<file path="src/rtl/serial_link_power_seq_if.sv">
// Control/status bundle between a serial link's power sequencer and the
// clock gate, link reset and AXI isolation cells it drives.
interface serial_link_power_seq_if;
    logic       en_req_i;
    logic [1:0] isolated_i;
    logic       err_clr_i;
    logic [1:0] isolate_o;
    logic       clk_ena_o;
    logic       reset_no;
    logic       up_o;
    logic       busy_o;
    logic       err_o;

    // The master requests power state changes and reports isolation status.
    modport master (
        output en_req_i, isolated_i, err_clr_i,
        input  isolate_o, clk_ena_o, reset_no, up_o, busy_o, err_o
    );

    modport slave (
        input  en_req_i, isolated_i, err_clr_i,
        output isolate_o, clk_ena_o, reset_no, up_o, busy_o, err_o
    );
endinterface

</file>
<file path="src/rtl/serial_link_power_seq.sv">
// Power sequencer for a serial link: clock enable -> reset release -> de-isolate
// on the way up, and the reverse on the way down, with a sticky handshake timeout.
module serial_link_power_seq #(
    parameter int unsigned ClkCycles     = 4,
    parameter int unsigned RstCycles     = 8,
    parameter int unsigned TimeoutCycles = 1024
) (
    input  logic                    clk_i,
    input  logic                    rst_ni,
    serial_link_power_seq_if.slave  link
);

    localparam int unsigned MaxAb     = (ClkCycles > RstCycles) ? ClkCycles : RstCycles;
    localparam int unsigned MaxCycles = (MaxAb > TimeoutCycles) ? MaxAb : TimeoutCycles;
    localparam int unsigned CntW      = $clog2(MaxCycles) + 1;

    localparam logic [CntW-1:0] ClkLoad = CntW'(ClkCycles - 1);
    localparam logic [CntW-1:0] RstLoad = CntW'(RstCycles - 1);
    localparam logic [CntW-1:0] ToLoad  = CntW'(TimeoutCycles - 1);

    typedef enum logic [2:0] {
        OFF, CLK_EN, RST_REL, DEISO, ON, ISO, RST_ASRT, CLK_DIS
    } state_e;

    state_e          state_q, state_d;
    logic [CntW-1:0] cnt_q, cnt_d;
    logic [1:0]      isolate_q, isolate_d;
    logic            clk_ena_q, clk_ena_d;
    logic            reset_n_q, reset_n_d;
    logic            up_q, up_d;
    logic            busy_q, busy_d;
    logic            err_q, err_d;
    logic            cnt_zero;
    logic            timeout;

    assign cnt_zero = (cnt_q == '0);

    // Every output is a flop loaded from the decode of the next state, so the
    // clock gate and link reset never see combinational glitches.
    always_ff @(posedge clk_i or negedge rst_ni) begin
        if (!rst_ni) begin
            state_q   <= OFF;
            cnt_q     <= '0;
            isolate_q <= 2'b11;
            clk_ena_q <= 1'b0;
            reset_n_q <= 1'b0;
            up_q      <= 1'b0;
            busy_q    <= 1'b0;
            err_q     <= 1'b0;
        end else begin
            state_q   <= state_d;
            cnt_q     <= cnt_d;
            isolate_q <= isolate_d;
            clk_ena_q <= clk_ena_d;
            reset_n_q <= reset_n_d;
            up_q      <= up_d;
            busy_q    <= busy_d;
            err_q     <= err_d;
        end
    end

    always_comb begin
        state_d = state_q;
        timeout = 1'b0;
        case (state_q)
            OFF:      if (link.en_req_i && !err_q) state_d = CLK_EN;
            CLK_EN:   if (cnt_zero) state_d = RST_REL;
            RST_REL:  if (cnt_zero) state_d = link.en_req_i ? DEISO : RST_ASRT;
            DEISO: begin
                // A completed handshake beats both an abort and a timeout.
                if (link.isolated_i == 2'b00) begin
                    state_d = ON;
                end else if (!link.en_req_i) begin
                    state_d = ISO;
                end else if (cnt_zero) begin
                    timeout = 1'b1;
                    state_d = ISO;
                end
            end
            ON:       if (!link.en_req_i) state_d = ISO;
            ISO: begin
                if (link.isolated_i == 2'b11) begin
                    state_d = RST_ASRT;
                end else if (cnt_zero) begin
                    timeout = 1'b1;
                    state_d = RST_ASRT;
                end
            end
            RST_ASRT: if (cnt_zero) state_d = CLK_DIS;
            CLK_DIS:  if (cnt_zero) state_d = OFF;
            default:  state_d = OFF;
        endcase
    end

    always_comb begin
        isolate_d = 2'b11;
        clk_ena_d = 1'b0;
        reset_n_d = 1'b0;
        up_d      = (state_d == ON);
        busy_d    = (state_d != OFF) && (state_d != ON);
        case (state_d)
            CLK_EN:   clk_ena_d = 1'b1;
            RST_REL, ISO: begin
                clk_ena_d = 1'b1;
                reset_n_d = 1'b1;
            end
            DEISO, ON: begin
                isolate_d = 2'b00;
                clk_ena_d = 1'b1;
                reset_n_d = 1'b1;
            end
            RST_ASRT: clk_ena_d = 1'b1;
            default:  ;
        endcase

        // Load on entry so each state is held for exactly its load + 1 cycles.
        if (state_d != state_q) begin
            case (state_d)
                CLK_EN, CLK_DIS:  cnt_d = ClkLoad;
                RST_REL, RST_ASRT: cnt_d = RstLoad;
                DEISO, ISO:       cnt_d = ToLoad;
                default:          cnt_d = '0;
            endcase
        end else if (!cnt_zero) begin
            cnt_d = cnt_q - CntW'(1);
        end else begin
            cnt_d = cnt_q;
        end

        if (timeout) begin
            err_d = 1'b1;
        end else if (link.err_clr_i) begin
            err_d = 1'b0;
        end else begin
            err_d = err_q;
        end
    end

    assign link.isolate_o = isolate_q;
    assign link.clk_ena_o = clk_ena_q;
    assign link.reset_no  = reset_n_q;
    assign link.up_o      = up_q;
    assign link.busy_o    = busy_q;
    assign link.err_o     = err_q;

endmodule

</file>
<file path="src/flat_wrapper.sv">
// flat-port wrapper written by rule: the top's interface ports become plain ports
module serial_link_power_seq_flat 
#(
    parameter int unsigned ClkCycles     = 4,
    parameter int unsigned RstCycles     = 8,
    parameter int unsigned TimeoutCycles = 1024
)
  (clk_i, rst_ni, link_en_req_i, link_isolated_i, link_err_clr_i, link_isolate_o, link_clk_ena_o, link_reset_no, link_up_o, link_busy_o, link_err_o);
  serial_link_power_seq_if link_i ();
  input  logic clk_i;
  input  logic rst_ni;
  input wire logic [$bits(link_i.en_req_i)-1:0] link_en_req_i;
  input wire logic [$bits(link_i.isolated_i)-1:0] link_isolated_i;
  input wire logic [$bits(link_i.err_clr_i)-1:0] link_err_clr_i;
  output wire logic [$bits(link_i.isolate_o)-1:0] link_isolate_o;
  output wire logic [$bits(link_i.clk_ena_o)-1:0] link_clk_ena_o;
  output wire logic [$bits(link_i.reset_no)-1:0] link_reset_no;
  output wire logic [$bits(link_i.up_o)-1:0] link_up_o;
  output wire logic [$bits(link_i.busy_o)-1:0] link_busy_o;
  output wire logic [$bits(link_i.err_o)-1:0] link_err_o;
  assign link_i.en_req_i = link_en_req_i;
  assign link_i.isolated_i = link_isolated_i;
  assign link_i.err_clr_i = link_err_clr_i;
  assign link_isolate_o = link_i.isolate_o;
  assign link_clk_ena_o = link_i.clk_ena_o;
  assign link_reset_no = link_i.reset_no;
  assign link_up_o = link_i.up_o;
  assign link_busy_o = link_i.busy_o;
  assign link_err_o = link_i.err_o;
  serial_link_power_seq #(.ClkCycles(ClkCycles), .RstCycles(RstCycles), .TimeoutCycles(TimeoutCycles)) u_core (.clk_i(clk_i), .rst_ni(rst_ni), .link(link_i));
endmodule
</file>
<file path="config.mk">
export PLATFORM = asap7
export DESIGN_NAME = serial_link_power_seq_flat
export DESIGN_NICKNAME = d
export VERILOG_FILES = /design/src/rtl/serial_link_power_seq_if.sv /design/src/rtl/serial_link_power_seq.sv /design/src/flat_wrapper.sv
export SDC_FILE = /design/constraint.sdc
export NUM_CORES = 1
export LEC_CHECK = 0
export BUFFER_PORTS_ARGS = -buffer_cell BUFx4_ASAP7_75t_R
export CELL_PAD_IN_SITES_DETAIL_PLACEMENT = 0
export CELL_PAD_IN_SITES_GLOBAL_PLACEMENT = 1
export CORE_MARGIN = 2
export CORE_UTILIZATION = 48
export CORNER = WC
export CTS_BUF_LIST = BUFx16f_ASAP7_75t_R
export DETAILED_ROUTE_END_ITERATION = 8
export PLACE_DENSITY = 0.77
export RECOVER_POWER = 50
export SLEW_MARGIN = 20
export SYNTH_ARGS = -nofsm -noshare
export SYNTH_HDL_FRONTEND = slang
export SYNTH_SLANG_ARGS = --single-unit
export TNS_END_PERCENT = 100
</file>
<file path="constraint.sdc">
# times in ps, capacitances in fF
create_clock -name clk_i -period 560 [get_ports clk_i]
set_clock_uncertainty 15 [all_clocks]
set_input_delay 0 -clock clk_i [delete_from_list [all_inputs] [get_ports clk_i]]
set_output_delay 0 -clock clk_i [all_outputs]
set_load 2 [all_outputs]
</file>
==> out/metrics.yaml <==
clock_network:
  ctsRootBufferMaster: "BUFx16f"
  cts.path.max_buffers: 2
  htree_levels: 1
  clk_latency_ps: 51
  cts_num_sinks: 20
  cts_tree: "built"
  cts_made_buffers: 3
  clk_pin_slew_ps: 15
  cts-resized-gates: 0
logic_synthesis:
  synth_cell_types: 32
  yosysWarnings: 1
  syn_area_per_cell_um2: 0.153
  syn-cell-area_um2: 19.4
  yosys.area.top_type: "DFFASRHQNx1"
  synth_top_cell_area_share: 0.391
  synth_seq_cells: 20
  synth_area_leaders: "DFFASRHQNx1, OA21x2, XNOR2x2"
  yosysSeqAreaShare: 0.391
  synthCells: 127
sta:
  max_freq_ghz: 1.90
  worstMarginPinSlew_ps: 133
  drv_slew: 0
  relSlewSlack: 0.584
  period_share: 0.941
  setup_violations: 0
  fin_crit_ps: 527
  hold_viol_final: 0
  finalSetupTns_ps: 0
  rsz0062_at_grt: "no"
status:
  status: "completed"
global_routing:
  grt_overflow_total: 0
  grt_max_degree: 21
  grt_pass1_wl_um: 540
  grt_usage: 0.0378
  grt_pass1_vias: 1181
floorplanning:
  chipWidth_um: 10.4
  rows: 22
  dieArea_um2: 107
  die_h_um: 10.4
  core_area_um2: 37.2
  io_pins: 13
  initial_core_util: 0.521
route:
  firstDrtPassIters: 2
  drc_errors: 0
  ant_nets: 0
  drt_iter0_drc: 18
  post_drt_wl_per_cell_um: 1.60
  vias: 1238
  routed_wl_um: 324
  via_per_inst: 6.13
placement:
  dpl-instance-area_um2: 22.0
  dpl.hpwl_um: 246
  port_buffers: 12
  dp.cells: 195
  routabilityCongestion: 0.504
pwr:
  seqPwrFrac: 0.350
  p_per_area_mw_per_mm2: 3020
  p_sw_frac: 0.210
  combPwrFrac: 0.052
  switchingPower_w: 0.0000147
  intPower_w: 0.0000551
  irDropWorstVdd_v: 0.00152
  leakage_nw: 278
  clockPowerShare: 0.598
setup_path:
  cp.arrival_ps: 531
  worstSetupStartpointType: "flip-flop"
  critPathCaptureType: "flip-flop"
  rrSetupSlack_ps: 33
  cp_max_fo: 11
  rr_startpoint: "u_core.cnt_q[3]"
  reg2reg_to: "u_core.cnt_q[6]"
  worstSetupPathType: "reg2reg"
  rr_worst_depth: 6
  crit_required_ps: 564
hold_path:
  holdPathStages: 4
  holdPathEnd: "u_core.link.err_o"
  min_from: "link_err_clr_i"
  min_path_type: "in2reg"
cells_and_area:
  drive_gt1_frac: 0.399
  final_area_um2: 23.2
  stdcell_count: 202
  nets: 165
  antennaDiodeCount: 0
  syn_to_final_growth_pct: 19.9
  fillers: 182
flow_run:
  drv_cap: 0
-- critical path, cell delays in order, from the launching register on --
cell and delay (ps):
DFFASRHQNx1 109, AND5x2 69, AND3x4 54, OA33x2 62, OA31x2 71, AOI22x1 62
AO22x1 51
-- layer usage --
layer,wire length (um),vias up,GRT usage
M1,-,489,-
M2,137,700,0.0865
M3,157,39,0.0698
M4,17,10,0.0129
M5,11,0,0.0152
M6,0,0,0
M7,0,-,0
-- metrics by stage --
| step | hold slack, ps | util | power (W) | worst slack [ps] |
|---|---|---|---|---|
| floorplan | -57.8 | - | 0.0000267 | 31.5 |
| finish | 1.41 | 0.624 | 0.0000700 | 33.0 |
| global placement | 2.73 | 0.591 | 0.0000282 | 40.8 |
| global route | 2.13 | 0.624 | 0.0000718 | 19.9 |
| CTS | 1.26 | 0.624 | 0.0000703 | 32.4 |
| detailed placement | 3.59 | 0.591 | 0.0000282 | 30.5 |
-- layout make-up --
| type | instances | area [um2] | area share |
|---|---|---|---|
| Inverter | 15 | 0.685 | 0.0295 |
| Tie cell | 20 | 0.875 | 0.0377 |
| Tap cell | 44 | 1.28 | 0.0552 |
| Sequential cell | 20 | 7.58 | 0.326 |
| Clock inverter | 1 | 0.0583 | 0.00251 |
| Clock buffer | 3 | 0.962 | 0.0414 |
| Multi-Input combinational cell | 78 | 9.90 | 0.426 |
| Timing Repair Buffer | 21 | 1.88 | 0.0810 |
-- worst max-delay path by stage --
stage | from | to | slack (ps) | cells past startpoint
global placement | u_core.cnt_q[3] | u_core.cnt_q[4] | 41 | 6
finish | u_core.cnt_q[3] | u_core.cnt_q[6] | 33 | 6
floorplan | u_core.cnt_q[0] | u_core.cnt_q[3] | 32 | 8
detailed placement | u_core.cnt_q[3] | u_core.cnt_q[5] | 30 | 6
global route | u_core.cnt_q[3] | u_core.cnt_q[4] | 20 | 6
CTS | u_core.cnt_q[3] | u_core.cnt_q[6] | 32 | 6
-- flip-flops by register name (all words and copies together), names as in the netlist --
signal / cells
u_core.link.up_o: 1
u_core.link.reset_no: 1
u_core.state_q: 3
u_core.cnt_q: 11
u_core.link.err_o: 1
u_core.link.busy_o: 1
u_core.link.isolate_o: 1
u_core.link.clk_ena_o: 1
-- cells in the mapped netlist, drive strengths merged --
cell       number
BUF            13
INV            15
NAND3           2
AOI22           2
AO22            3
DFFASRHQN      20
XNOR2           7
AO32            6
AO222           2
AOI221          1
OA31            3
OA21           11
AND5            2
AND3            7
TIEHI           1
AOI211          2
NOR2            4
AO31            2
OR3             1
OA33            1
AO21            7
AOI21           3
NAND2           4
OR2             2
OA211           2
AND2            4
-- cell usage in the layout, fill, tap and decap left out, types with 3 or more instances in the layout --
master and n:
BUFx16f 3, AND3x1 5, TIEHIx1 20, BUFx2 9, NOR2x1 4, AO21x1 7
BUFx4 12, INVx1 13, INVx2 3, AOI21x1 3, DFFASRHQNx1 20, OA21x2 11
XNOR2x2 6, NAND2x1 4, AND2x2 4, AO22x1 3, AO32x1 6, OA31x2 3
-- cells by family after synthesis --
group,share of synthesized area
AOI/OAI and AO/OA,0.303
xor gates and xnor gates,0.0587
and+or+nand+nor,0.149
buffers and inverters,0.0956
other,0.00226
DFF,0.391
-- power groups by stage --
stage	sequential [W]	clock [W]	combinational, W
6_report	0.0000245	0.0000419	0.00000361
5_1_grt	0.0000245	0.0000435	0.00000388
4_1_cts	0.0000245	0.0000423	0.00000358
3_5_place_dp	0.0000249	0	0.00000332
3_3_place_gp	0.0000249	0	0.00000329
2_1_floorplan	0.0000249	0	0.00000174
-- timing repair --
item,in CTS,in global routing
hold endpoints to repair,21,0
hold buffers,3,0
setup buffers,0,0
No activity file was read; power rests on OpenSTA's default activity.
